**src/rtl/kpd_pkg.sv**
```systemverilog
// Shared definitions for the keypad scanner: FSM state encoding, the rotating
// active-low row pattern (same sequence as the display anode drive) and the
// 4x4 hex key map indexed by {row, column}.
package kpd_pkg;

  typedef enum logic [1:0] {
    StScan     = 2'd0,
    StDebounce = 2'd1,
    StPressed  = 2'd2
  } state_e;

  // Index 0..3 = row 0..3; the driven row is the zero bit.
  localparam logic [3:0] ROW_PATTERN [4] = '{4'b0111, 4'b1011, 4'b1101, 4'b1110};

  // Entry {row, col}; column 0 is col_in[3].
  localparam logic [3:0] KEY_MAP [16] = '{
    4'h1, 4'h2, 4'h3, 4'hA,
    4'h4, 4'h5, 4'h6, 4'hB,
    4'h7, 4'h8, 4'h9, 4'hC,
    4'h0, 4'hF, 4'hE, 4'hD
  };

  // Lowest-index low column; column 0 lives in bit 3.
  function automatic logic [1:0] first_low_col(input logic [3:0] cols);
    logic [1:0] idx;
    if (!cols[3]) begin
      idx = 2'd0;
    end else if (!cols[2]) begin
      idx = 2'd1;
    end else if (!cols[1]) begin
      idx = 2'd2;
    end else begin
      idx = 2'd3;
    end
    return idx;
  endfunction

endpackage

```
**src/rtl/kpd_sync2.sv**
```systemverilog
// Two-flop synchroniser for the 4 keypad column lines.
// Ports:
//   clk_i  - clock
//   rst_i  - synchronous active-high reset (flops go to 1111, i.e. no key)
//   d_i    - asynchronous column inputs
//   q_o    - synchronised columns
module kpd_sync2 (
  input  logic       clk_i,
  input  logic       rst_i,
  input  logic [3:0] d_i,
  output logic [3:0] q_o
);

  logic [3:0] meta_q;
  logic [3:0] sync_q;

  always_ff @(posedge clk_i) begin
    if (rst_i) begin
      meta_q <= 4'hF;
      sync_q <= 4'hF;
    end else begin
      meta_q <= d_i;
      sync_q <= meta_q;
    end
  end

  assign q_o = sync_q;

endmodule

```
**src/rtl/keypad_scanner.sv**
```systemverilog
// 4x4 hex keypad scanner with debounce, key strobe and a 4-digit history
// register that feeds a seven-segment display driver directly.
// Ports:
//   clk        - system clock
//   reset      - synchronous active-high reset
//   col_in     - active-low column lines, col_in[3] = column 0
//   clear      - zeroes the digit history
//   row_out    - active-low one-hot row drive
//   key_valid  - one-cycle strobe on an accepted press
//   key_code   - hex code of the last accepted key
//   key_held   - high while the accepted key stays pressed
//   dgt1..dgt4 - digit history, dgt1 newest
module keypad_scanner
  import kpd_pkg::*;
#(
  parameter int unsigned SCAN_DIV     = 1000,
  parameter int unsigned DEBOUNCE_CNT = 20000
) (
  input  logic       clk,
  input  logic       reset,
  input  logic [3:0] col_in,
  input  logic       clear,
  output logic [3:0] row_out,
  output logic       key_valid,
  output logic [3:0] key_code,
  output logic       key_held,
  output logic [3:0] dgt1,
  output logic [3:0] dgt2,
  output logic [3:0] dgt3,
  output logic [3:0] dgt4
);

  // One counter serves the dwell, press-debounce and release-debounce phases.
  localparam int unsigned CntMax = (SCAN_DIV > DEBOUNCE_CNT) ? SCAN_DIV : DEBOUNCE_CNT;
  localparam int unsigned CntW   = $clog2(CntMax);
  localparam logic [CntW-1:0] ScanLast = CntW'(SCAN_DIV - 1);
  localparam logic [CntW-1:0] DebLast  = CntW'(DEBOUNCE_CNT - 1);

  logic [3:0] cols;

  kpd_sync2 u_sync (
    .clk_i (clk),
    .rst_i (reset),
    .d_i   (col_in),
    .q_o   (cols)
  );

  state_e          state_q, state_d;
  logic [1:0]      row_q, row_d;
  logic [1:0]      col_q, col_d;
  logic [3:0]      pat_q, pat_d;
  logic [CntW-1:0] cnt_q, cnt_d;
  logic            key_valid_q, key_valid_d;
  logic [3:0]      key_code_q, key_code_d;
  logic [3:0]      dgt1_q, dgt1_d, dgt2_q, dgt2_d, dgt3_q, dgt3_d, dgt4_q, dgt4_d;
  logic            accept;
  logic [3:0]      new_code;

  assign new_code = KEY_MAP[{row_q, col_q}];

  always_comb begin
    state_d     = state_q;
    row_d       = row_q;
    col_d       = col_q;
    pat_d       = pat_q;
    cnt_d       = cnt_q;
    accept      = 1'b0;

    case (state_q)
      StScan: begin
        if (cnt_q == ScanLast) begin
          cnt_d = '0;
          if (&cols) begin
            row_d = row_q + 2'd1;
          end else begin
            pat_d   = cols;
            col_d   = first_low_col(cols);
            state_d = StDebounce;
          end
        end else begin
          cnt_d = cnt_q + 1'b1;
        end
      end
      StDebounce: begin
        if (cols == pat_q) begin
          if (cnt_q == DebLast) begin
            accept  = 1'b1;
            cnt_d   = '0;
            state_d = StPressed;
          end else begin
            cnt_d = cnt_q + 1'b1;
          end
        end else begin
          cnt_d   = '0;
          row_d   = row_q + 2'd1;
          state_d = StScan;
        end
      end
      StPressed: begin
        if (&cols) begin
          if (cnt_q == DebLast) begin
            cnt_d   = '0;
            row_d   = row_q + 2'd1;
            state_d = StScan;
          end else begin
            cnt_d = cnt_q + 1'b1;
          end
        end else begin
          cnt_d = '0;
        end
      end
      default: begin
        cnt_d   = '0;
        state_d = StScan;
      end
    endcase
  end

  // Strobe, code and digit history; a same-cycle clear still keeps the new key.
  always_comb begin
    key_valid_d = 1'b0;
    key_code_d  = key_code_q;
    dgt1_d      = dgt1_q;
    dgt2_d      = dgt2_q;
    dgt3_d      = dgt3_q;
    dgt4_d      = dgt4_q;
    if (accept) begin
      key_valid_d = 1'b1;
      key_code_d  = new_code;
      dgt1_d      = new_code;
      dgt2_d      = clear ? 4'h0 : dgt1_q;
      dgt3_d      = clear ? 4'h0 : dgt2_q;
      dgt4_d      = clear ? 4'h0 : dgt3_q;
    end else if (clear) begin
      dgt1_d = 4'h0;
      dgt2_d = 4'h0;
      dgt3_d = 4'h0;
      dgt4_d = 4'h0;
    end
  end

  always_ff @(posedge clk) begin
    if (reset) begin
      state_q     <= StScan;
      row_q       <= 2'd0;
      col_q       <= 2'd0;
      pat_q       <= 4'hF;
      cnt_q       <= '0;
      key_valid_q <= 1'b0;
      key_code_q  <= 4'h0;
      dgt1_q      <= 4'h0;
      dgt2_q      <= 4'h0;
      dgt3_q      <= 4'h0;
      dgt4_q      <= 4'h0;
    end else begin
      state_q     <= state_d;
      row_q       <= row_d;
      col_q       <= col_d;
      pat_q       <= pat_d;
      cnt_q       <= cnt_d;
      key_valid_q <= key_valid_d;
      key_code_q  <= key_code_d;
      dgt1_q      <= dgt1_d;
      dgt2_q      <= dgt2_d;
      dgt3_q      <= dgt3_d;
      dgt4_q      <= dgt4_d;
    end
  end

  assign row_out   = ROW_PATTERN[row_q];
  assign key_valid = key_valid_q;
  assign key_code  = key_code_q;
  assign key_held  = (state_q == StPressed);
  assign dgt1      = dgt1_q;
  assign dgt2      = dgt2_q;
  assign dgt3      = dgt3_q;
  assign dgt4      = dgt4_q;

endmodule

```
**config.mk**
```make
export PLATFORM = asap7
export DESIGN_NAME = keypad_scanner
export DESIGN_NICKNAME = d
export VERILOG_FILES = /design/src/rtl/kpd_pkg.sv /design/src/rtl/kpd_sync2.sv /design/src/rtl/keypad_scanner.sv
export SDC_FILE = /design/constraint.sdc
export NUM_CORES = 1
export LEC_CHECK = 0
export ABC_AREA = 0
export BUFFER_PORTS_ARGS = -buffer_cell BUFx2_ASAP7_75t_R
export CORE_MARGIN = 0.75
export CORE_UTILIZATION = 40
export CORNER = TC
export CTS_BUF_LIST = BUFx16f_ASAP7_75t_R
export CTS_CLUSTER_SIZE = 24
export DETAILED_ROUTE_END_ITERATION = 8
export GPL_TIMING_DRIVEN = 1
export PLACE_DENSITY = 0.57
export SLEW_MARGIN = 40
export SYNTH_ARGS = -nofsm -noshare
export SYNTH_HDL_FRONTEND = slang
export SYNTH_SLANG_ARGS = --single-unit
```
**constraint.sdc**
```tcl
# times in ps, capacitances in fF
create_clock -name clk -period 360 [get_ports clk]
set_clock_uncertainty 10 [all_clocks]
set_input_delay 18 -clock clk [delete_from_list [all_inputs] [get_ports clk]]
set_output_delay 18 -clock clk [all_outputs]
set_load 2 [all_outputs]
```
Word level (Yosys, flattened, before mapping)
Memory sizes are Yosys's and may differ from the RTL's.
Cells that the tools add are included.
{"block": "word_totals", "mem_bits_ro": 64, "ramBits": 0, "register_bits": 54, "mem_count": 1, "wordCells": 78, "inputBits": 7, "latch_bits": 0, "output_inout_bits": 26}
{"memory": "(no name shown)", "depth": 16, "width": 4, "read_ports": 1, "rd_clocked_by_memory_dff": 0, "wr": 0, "line": "keypad_scanner.sv:59", "text": "assign new_code = KEY_MAP[{row_q, col_q}];"}
{"block": "classes", "mux": 38, "add_sub_neg": 2, "magnitude_cmp": 2, "n_div": 0, "n_bitwise": 3, "eq_ne": 12, "multipliers": 0, "shift": 0, "n_reduce_logical": 7}
{"cell": "2-to-1 mux 15 bit", "n": 4}
{"cell": "2-to-1 mux 4 bit", "n": 12}
{"cell": "case mux 15 bit (3 select lines)", "n": 1}
{"cell": "2-to-1 mux 2 bit", "n": 13}
{"cell": "adder 15 x 1 -> 15 bit (second input constant)", "n": 1}
{"cell": "equality test 15 x 10 -> 1 bit (second input constant)", "n": 1}
{"cell": "equality test 15 bit (second input constant)", "n": 1}
{"cell": "case mux 2 bit (3 select lines)", "n": 2}
{"cell": "binary-select mux 4 bit (select 2 bit)", "n": 1}
{"cell": "inequality test 2 bit (second input constant)", "n": 4}
{"cell": "AND reduction 6 bit", "n": 1}
{"cell": "greater-or-equal comparator 5 bit (second input constant)", "n": 1}
{"cell": "2-to-1 mux 1 bit", "n": 5}
{"cell": "inverter 4 -> 5 bit", "n": 1}
{"cell": "AND reduction 5 bit", "n": 1}
{"cell": "equality test 4 bit", "n": 1}
{"cell": "inequality test 2 x 1 -> 1 bit (second input constant)", "n": 2}
{"cell": "AND reduction 4 bit", "n": 1}
{"cell": "greater-or-equal comparator 3 bit (second input constant)", "n": 1}
{"cell": "inequality test 3 bit (second input constant)", "n": 1}
{"cell": "inverter 2 -> 3 bit", "n": 1}
{"cell": "AND reduction 3 bit", "n": 1}
{"cell": "nonzero test 3 bit", "n": 1}
{"cell": "adder 2 x 1 -> 2 bit (second input constant)", "n": 1}
{"cell": "5 further kinds", "n": 5}

Depth between registers and ports, before layout
Gate-level depths: netlist (run 1).
{"block": "logic_depth", "word_depth": 5, "mapped_depth": 8, "mapped_depth_nobuf": 6}

Hierarchy
Synthesis (run 1) repeated with hierarchy kept, for this count alone.
{"block": "hier_totals", "cells_unflattened": 285, "hier_area_um2": 39.176}
{"module": "keypad_scanner", "seq_area_each_um2": 13.414, "instances": 1, "area_each_um2": 35.648, "cells_each": 264}
{"module": "kpd_sync2", "seq_area_each_um2": 2.333, "instances": 1, "area_each_um2": 3.528, "cells_each": 21}

Worst setup path before layout (run 1)
OpenSTA, ideal clock, no wires.
{"block": "synth_path", "path_kind": "register to register", "from": "reg cnt_q[3]", "to": "reg cnt_q[14]", "setup_ps": 14.5, "synth_period_minus_slack_ps": 323.8, "required_time_ps": 335.5, "t_arrival_ps": 299.3, "path_slack_ps": 36.2, "n_path_buf": 0, "path_stages_with_launch": 7, "cell_sequence": "DFFHQNx1 > OR5x1 > OR5x1 > OR2x2 > OR3x1 > XNOR2x1 > AND2x4"}
{"block": "synth_via", "elab_chain_cells": 4, "word_cells_on_any_way": 8, "cone_classes": "add/sub: 1; eq/ne: 2; mux: 5"}
{"item": "start: declaration", "line": "keypad_scanner.sv:52", "text": "logic [CntW-1:0] cnt_q, cnt_d;"}
{"item": "start signal: assignment", "line": "keypad_scanner.sv:160", "text": "cnt_q <= cnt_d;"}
{"item": "adder 15 x 1 -> 15 bit / equality test 15 bit (equally long branches)"}
{"item": "2-to-1 mux 15 bit", "line": "keypad_scanner.sv:86, keypad_scanner.sv:101"}
{"item": "2-to-1 mux 15 bit (on tied branches)", "line": "keypad_scanner.sv:100, keypad_scanner.sv:85"}
{"item": "case mux 15 bit (3 select lines) *", "line": "keypad_scanner.sv:69", "text": "case (state_q)"}
Every way passes the cells marked *; elsewhere a longest branch is shown, timed or not.
A chain may end at the register's enable or synchronous reset.

Worst setup path in the final report (run 1)
{"block": "layout_path", "from": "reg cnt_q[6]", "to": "reg dgt3_q[0], in the netlist dgt3[0]"}
{"block": "layout_via", "elab_chain_cells": 5}
{"item": "equality test 15 bit", "line": "keypad_scanner.sv:86", "text": "if (cnt_q == DebLast) begin"}
{"item": "2-to-1 mux 1 bit", "line": "keypad_scanner.sv:86"}
{"item": "2-to-1 mux 1 bit", "line": "keypad_scanner.sv:85", "text": "if (cols == pat_q) begin"}
{"item": "2-to-1 mux 1 bit", "line": "keypad_scanner.sv:69"}
{"item": "2-to-1 mux 4 bit", "line": "keypad_scanner.sv:127", "text": "if (accept) begin"}
{"item": "end signal: assignment", "line": "keypad_scanner.sv:165", "text": "dgt3_q <= dgt3_d;"}
{"item": "end: declaration", "line": "keypad_scanner.sv:55", "text": "logic [3:0] dgt1_q, dgt1_d, dgt2_q, dgt2_d, dgt3_q, dgt3_d, dgt4_q, dgt4_d;"}
Every way passes these cells.

==> reports/qor.csv, run 1 <==
metric,value,unit
hold_violations,0,
cts.htree.levels,2,
worst_slew_pin_slew,136,ps
nets,329,
vias,2459,
routedWlPerCell,1.57,µm
whs_path_depth,3,
die_w,11.0,µm
synth_nets,292,
yosys-top-cells-count,"54 x DFFHQNx1, 41 x INVx1, 24 x NAND2x1",
setup_viol,0,
drv_cap,0,
crit_type,reg -> reg,
max-clock-path-buffers,2,
maxSlewViolCount,0,
postRouteAntennaNets,0,
synthToLayoutAreaGrowth,18.3,%
post_cts_resized,0,
portBuffers,32,
globalplace.congestion,0.552,
end_kind,flip-flop,
status,completed,
min_path_type,in -> reg,
drt_pre_antenna_iters,2,
rsz0062_at_grt,false,
worstPathRequired,386,ps
n_fill_cell,469,
hpwlAfterDp,449,µm
fin_cells,393,
grt_pass1_vias,2349,
slew_headroom,57.4,%
cp_max_fo,14,
grt_max_degree,20,
clk_latency,41,ps
synth_seq_cells,54,
powerDensity,9310,nW/µm²
numCtsBuffers,5,
synth_area_leader_cell,DFFHQNx1,
drive_gt1_share,31.3,%
avgViaCountPerCell,6.26,
grt_pass1_wl,1.04,mm
grt.overflow.total,0,
clock.fmax,3020,MHz
synth_top_area_share,43.3,%
start_util,40.5,%
tns,0,ps
fin_util,47.9,%
ys_types,30,
cts_root_buffer,BUFx16f,
cts_sinks,54,
clkTransAtPathRegs,13,ps
routed_wl,616,µm
holdWs,1.91,ps
diodes,0,
yosysWarnings,1,
dr_wl_m4,30,µm
row_count,35,
synth.area.top_cells,"DFFHQNx1 43%, NAND2x1 5.8%, OA211x2 5.5%",
netlist_area,36.3,µm²
synth.avg_cell_area,0.128,µm²
yosysSeqAreaShare,43.3,%
cts_setup_buffers,0,
async_reset_ff_share,0,%
drc_errors,0,
design_area,43.0,µm²
power.total,400,µW
dpl_cell_area,40.4,µm²
period_share,92.0,%
dpl_worst_slack,33.0,ps
dieArea,122,µm²
wl_m3,309,µm
synth_ff_type,DFFHQNx1,
cp.arrival,357,ps
drtIter0Drc,72,
wl_m2,255,µm
ioPinCount,33,
cp-start-kind,flip-flop,
synthCells,285,
placed_cells,381,
core_area,89.8,µm²
min_period,331,ps
grt_use_total,6.45,%
ff2ff_path_depth,5,
p_leak,43.1,nW
yosysMostFrequentCell,DFFHQNx1,
setup_ws,28.8,ps
ir_drop,3.25,mV
cts_tree,done,
die_y,11.0,µm
-- worst paths after layout --
kind	from	end	slack, ps
max	cnt_q[6]$_SDFF_PP0_	dgt3[0]$_SDFF_PP0_	29
min reg2reg	u_sync.meta_q[2]$_SDFF_PP1_	u_sync.q_o[2]$_SDFF_PP1_	35
min	clear	dgt1[2]$_SDFF_PP0_	2
max reg2reg	cnt_q[6]$_SDFF_PP0_	dgt3[0]$_SDFF_PP0_	29
-- routing by layer --
metal,share of wire [%],vias to the layer above,track usage (%)
M7,0,-,0
M6,0,0,0
M5,3.2,0,2.15
M4,4.9,25,1.78
M3,50,71,13.4
M2,41,1327,13.9
M1,-,1036,-
-- layout make-up --
class / count / area (µm²) / share of cell area, %
tap: 70 / 2.04 / 4.75
timing repair buffer: 44 / 3.38 / 7.87
sequential: 54 / 15.7 / 36.6
clock buffer: 7 / 2.25 / 5.22
clock inverter: 1 / 0.0729 / 0.170
multi-input combinational: 176 / 17.7 / 41.2
inverter: 41 / 1.79 / 4.17
-- cell families after synthesis --
| group | share of synthesized area (%) |
|---|---|
| and+or+nand+nor | 27.5 |
| AOI/OAI and AO/OA | 18.2 |
| buffers and inverters | 7.98 |
| DFF | 43.3 |
| xor gates and xnor gates | 2.69 |
| adders and majority gates | 0.361 |
-- power breakdown --
group | leakage, nW | internal, mW | switching [mW]
registers | 11.8 | 0.181 | 0.00255
clock network | 3.66 | 0.135 | 0.0703
logic | 27.6 | 0.00527 | 0.00623
total | 43.1 | 0.321 | 0.0791
-- layout by cell type (no fill, tap or decap), types with 8 or more instances in the layout --
cell type  synthesis  routed
AND2x2            10      10
AND3x1            20      20
AO21x1            22      22
BUFx2             12      36
DFFHQNx1          54      54
INVx1             41      41
NAND2x1           24      24
NOR2x1             8       8
OA211x2           17      17
OAI21x1            9       9
OR2x2             11      11
OR3x1             16      16
-- flip-flops by register name (all words and copies together), names as in the netlist --
signal         count
u_sync.meta_q      4
dgt4               4
row_q              2
dgt2               4
key_code           4
dgt1               4
cnt_q             15
key_valid          1
pat_q              4
u_sync.q_o         4
col_q              2
state_q            2
dgt3               4
-- critical path: stages (launching register included) --
cell      delay [ps]
DFFHQNx1          65
AND3x1            35
AND5x1            42
AND5x1            68
NAND2x1           53
OA211x2           50
-- what timing repair did --
action	CTS	global route
hold endpoints to repair	4	0
endpoints found under the setup margin	0	0
hold buffers	4	0
Power figures use the tool's default switching activity.
==> inputs of run 2 (changes only) <==
--- a/config.mk
+++ b/config.mk
@@ -15,6 +15,7 @@
 export DETAILED_ROUTE_END_ITERATION = 8
 export GPL_TIMING_DRIVEN = 1
 export PLACE_DENSITY = 0.57
+export REMOVE_ABC_BUFFERS = 1
 export SLEW_MARGIN = 40
 export SYNTH_ARGS = -nofsm -noshare
 export SYNTH_HDL_FRONTEND = slang
==> constraint.sdc (replaced) <==
# times in ps, capacitances in fF
create_clock -name clk -period 322 [get_ports clk]
set_clock_uncertainty 10 [all_clocks]
set_input_delay 16.1 -clock clk [delete_from_list [all_inputs] [get_ports clk]]
set_output_delay 16.1 -clock clk [all_outputs]
set_load 2 [all_outputs]
==> reports/qor.csv, run 2 (same netlist as run 1, synthesis figures left out) <==
metric,value,unit
nets,341,
m3_usage,11.7,%
r2r_setup_slack,15,ps
maxSlewViolCount,0,
cp-start-kind,flip-flop,
crit_start,cnt_q[0]$_SDFF_PP0_,
ff2ff_path_depth,6,
slew_headroom,60.2,%
largest_register,cnt_q,
slowest_stage,DFFHQNx1,
tns,0,ps
cts_root_buffer,BUFx16f,
portBuffers,32,
drv_cap,0,
max_stage_delay,67,ps
cp_cell_sequence,OR3x1 > OR5x1 > OAI21x1 > AND3x1 > OR3x1 > AND2x2,
p_leak,44.0,nW
crit_type,reg -> reg,
globalplace.congestion,0.540,
end_kind,flip-flop,
grt_use_total,6.32,%
core_area,89.8,µm²
grt_pass1_vias,2326,
setup_viol,0,
drtIter0Drc,58,
row_count,35,
cp.arrival,327,ps
power.total,417,µW
ir_drop,3.22,mV
cts.htree.levels,2,
hpwlAfterDp,442,µm
clkTransAtPathRegs,14,ps
vias,2514,
powerDensity,9580,nW/µm²
grt_pass1_wl,1.02,mm
grt_max_degree,24,
die_y,11.0,µm
layout_commonest_cell,DFFHQNx1,
worst_slew_pin_slew,128,ps
clock.fmax,3250,MHz
postRouteAntennaNets,0,
top_usage_layer,M2,
dieArea,122,µm²
rsz0062_at_grt,false,
status,completed,
ioPinCount,33,
largest_reg_flops,15,
max-clock-path-buffers,2,
hold_violations,0,
fin_util,48.5,%
grtUsagem4,2.01,%
n_fill_cell,491,
timing.rr.start,cnt_q[0]$_SDFF_PP0_,
drc_errors,0,
routed_wl,607,µm
synthToLayoutAreaGrowth,19.9,%
die_w,11.0,µm
numCtsBuffers,5,
cp_max_fo,7,
crit_end,pat_q[2]$_SDFFE_PP1P_,
worstPathRequired,342,ps
clk_latency,42,ps
period_share,95.5,%
cts_sinks,54,
cts_tree,done,
drt_pre_antenna_iters,3,
routedWlPerCell,1.50,µm
worstHoldStart,reset,
grt.overflow.total,0,
timing.rr.end,pat_q[2]$_SDFFE_PP1P_,
final_cell_mix,"54 x DFFHQNx1, 41 x INVx1, 41 x BUFx2",
start_util,40.5,%
min_path_type,in -> reg,
use_m2,15.4,%
drive_gt1_share,33.7,%
avgViaCountPerCell,6.21,
min_period,307,ps
timing.critical_path.mode_cell,OR3x1,
post_cts_resized,0,
diodes,0,
run 2: cell types whose count changed in the layout (fill, tap and decap cells not counted), sizes merged:
cell | previous run | this run
BUF | 51 | 61
INV | 42 | 44
run 2: critical path: cells and delay by family (launching register included):
kind | cells | cell delay (ps)
compound gates | 1 | 32
flops | 1 | 67
simple gates | 5 | 184
run 2: timing repair:
action                    in CTS  in global routing
hold buffers                   9                  0
hold endpoints to repair       8                  0
setup buffers                  0                  0
run 2: how the worst min path moves through the flow:
stage | slack, ps | cells after the start | end
floorplan | 0.8 | 1 | dgt1[0]$_SDFF_PP0_
global placement | 32 | 2 | u_sync.meta_q[2]$_SDFF_PP1_
detailed placement | 33 | 2 | u_sync.meta_q[2]$_SDFF_PP1_
CTS | 0.3 | 3 | col_q[0]$_SDFFE_PP0P_
global route | 0.6 | 3 | col_q[0]$_SDFFE_PP0P_
finish | 0.2 | 3 | col_q[0]$_SDFFE_PP0P_
run 2: per-stage QoR:
| step | cell area, µm² | std cells | worst slack, ps | hold WS [ps] |
|---|---|---|---|---|
| floorplan | 35.2 | 271 | -37.8 | 0.809 |
| global placement | 41.0 | 388 | 15.0 | 32.5 |
| detailed placement | 41.0 | 388 | 14.0 | 32.6 |
| CTS | 43.6 | 405 | 15.9 | 0.258 |
| global route | 43.6 | 405 | 6.10 | 0.607 |
| finish | 43.6 | 405 | 14.6 | 0.200 |
run 2: layer usage:
metal | wire length, µm | vias to the layer above
M3 | 271 | 89
M1 | - | 1060
M5 | 16 | 0
M6 | 0 | 0
M7 | 0 | -
M4 | 41 | 20
M2 | 278 | 1345
run 2: layout make-up:
cell class / instances / area, µm² / share of cell area [%]
clock buffer: 5 / 1.60 / 3.68
clock inverter: 3 / 0.350 / 0.803
inverter: 41 / 1.79 / 4.11
multi-input combinational: 176 / 17.7 / 40.6
sequential: 54 / 15.7 / 36.1
tap: 70 / 2.04 / 4.68
timing repair buffer: 56 / 4.36 / 10.0
run 2: power by group:
group	switching [mW]	internal, mW
sequential	0.00244	0.202
clock	0.0831	0.115
combinational	0.00779	0.00762
total	0.0933	0.324
==> inputs of run 3 (changes only) <==
--- a/config.mk
+++ b/config.mk
@@ -7,6 +7,8 @@
 export LEC_CHECK = 0
 export ABC_AREA = 0
 export BUFFER_PORTS_ARGS = -buffer_cell BUFx2_ASAP7_75t_R
+export CELL_PAD_IN_SITES_DETAIL_PLACEMENT = 0
+export CELL_PAD_IN_SITES_GLOBAL_PLACEMENT = 1
 export CORE_MARGIN = 0.75
 export CORE_UTILIZATION = 40
 export CORNER = TC
@@ -14,7 +16,7 @@
 export CTS_CLUSTER_SIZE = 24
 export DETAILED_ROUTE_END_ITERATION = 8
 export GPL_TIMING_DRIVEN = 1
-export PLACE_DENSITY = 0.57
+export PLACE_DENSITY = 0.69
 export REMOVE_ABC_BUFFERS = 1
 export SLEW_MARGIN = 40
 export SYNTH_ARGS = -nofsm -noshare
==> reports/qor.csv, run 3 (same netlist as run 1, synthesis figures left out) <==
metric,value,unit
postRouteAntennaNets,0,
avgViaCountPerCell,6.14,
nets,344,
cts_setup_buffers,0,
ff2ff_path_depth,6,
final_cell_mix,"54 x DFFHQNx1, 41 x INVx1, 41 x BUFx2",
hpwlAfterDp,445,µm
routedWlPerCell,1.48,µm
clkTransAtPathRegs,13,ps
tns,0,ps
globalplace.congestion,0.542,
start_util,40.5,%
layout_commonest_cell,DFFHQNx1,
end_kind,flip-flop,
cts_sinks,54,
grt_max_degree,25,
hold_violations,1,
cp-start-kind,flip-flop,
cts_tree,done,
rsz0062_at_grt,false,
drtIter0Drc,47,
numCtsBuffers,5,
powerDensity,10200,nW/µm²
worst_slew_pin_slew,126,ps
period_share,95.7,%
p_leak,45.2,nW
drc_errors,0,
r2r_setup_slack,14,ps
routed_wl,605,µm
synthToLayoutAreaGrowth,21.7,%
diodes,0,
timing.rr.start,cnt_q[2]$_SDFF_PP0_,
die_w,11.0,µm
die_y,11.0,µm
grt_pass1_vias,2351,
cp_max_fo,7,
clk_latency,41,ps
drv_cap,0,
max-clock-path-buffers,2,
maxSlewViolCount,0,
min_period,308,ps
violations,negative hold slack,
drt_pre_antenna_iters,4,
grt.overflow.total,0,
holdWs,-0.466,ps
min_path_type,in -> reg,
ioPinCount,33,
portBuffers,32,
ir_drop,3.83,mV
whs_path_depth,3,
cts.htree.levels,2,
vias,2505,
row_count,35,
n_fill_cell,470,
status,finished with violations,
post_cts_resized,0,
dieArea,122,µm²
grt_pass1_wl,1.02,mm
drive_gt1_share,34.3,%
cp.arrival,328,ps
slew_headroom,60.7,%
worstHoldStart,reset,
setup_viol,0,
grt_use_total,6.31,%
clock.fmax,3240,MHz
timing.rr.end,pat_q[2]$_SDFFE_PP1P_,
largest_reg_flops,15,
cts_root_buffer,BUFx16f,
design_area,44.2,µm²
fin_util,49.2,%
largest_register,cnt_q,
worstPathRequired,342,ps
crit_type,reg -> reg,
hold_end,col_q[0]$_SDFFE_PP0P_,
core_area,89.8,µm²
postCtsHoldBufs,9,
dpl_cell_area,41.2,µm²
==> run 3: worst max-delay path by stage <==
stage                                        start                    end  cells after the start
after floorplan           u_sync.q_o[3]$_SDFF_PP1_   cnt_q[10]$_SDFF_PP0_                      6
after global placement         cnt_q[2]$_SDFF_PP0_  pat_q[2]$_SDFFE_PP1P_                      6
after detailed placement       cnt_q[1]$_SDFF_PP0_  pat_q[2]$_SDFFE_PP1P_                      6
after CTS                      cnt_q[7]$_SDFF_PP0_     dgt3[0]$_SDFF_PP0_                      6
after global routing          cnt_q[10]$_SDFF_PP0_     dgt2[1]$_SDFF_PP0_                      6
final                          cnt_q[2]$_SDFF_PP0_  pat_q[2]$_SDFFE_PP1P_                      6
==> run 3: layout make-up <==
class | instances | area, µm² | share of cell area [%]
Clock inverter | 1 | 0.0729 | 0.165
Inverter | 41 | 1.79 | 4.06
Tap cell | 70 | 2.04 | 4.62
Multi-Input combinational cell | 176 | 17.7 | 40.0
Clock buffer | 7 | 2.25 | 5.08
Timing Repair Buffer | 59 | 4.62 | 10.5
Sequential cell | 54 | 15.7 | 35.6
==> run 3: metal layers <==
layer,wire [µm],global-route usage [%],share of wire (%)
M3,283,12.5,47
M6,0,0,0
M5,9,1.47,1.5
M4,42,1.88,6.9
M7,0,0,0
M2,269,14.9,44
==> run 3: critical path, stage by stage (launching register included) <==
cell	delay, ps
DFFHQNx1	67
OR3x1	38
OR5x1	52
OAI21x1	32
AND3x1	52
OR3x1	25
AND2x2	19
==> run 3: per-stage QoR <==
stage	setup slack, ps	power [mW]	instances
floorplan	-37.8	0.218	271
global placement	12.9	0.224	391
detailed placement	12.5	0.224	391
CTS	13.8	0.452	408
global route	2.35	0.458	408
finish	13.8	0.449	408
==> run 3: power by group <==
part	leakage (nW)	switching [mW]	internal, mW	total, mW
sequential	11.8	0.00245	0.202	0.205
combinational	29.7	0.00779	0.00808	0.0159
clock	3.66	0.0776	0.151	0.228
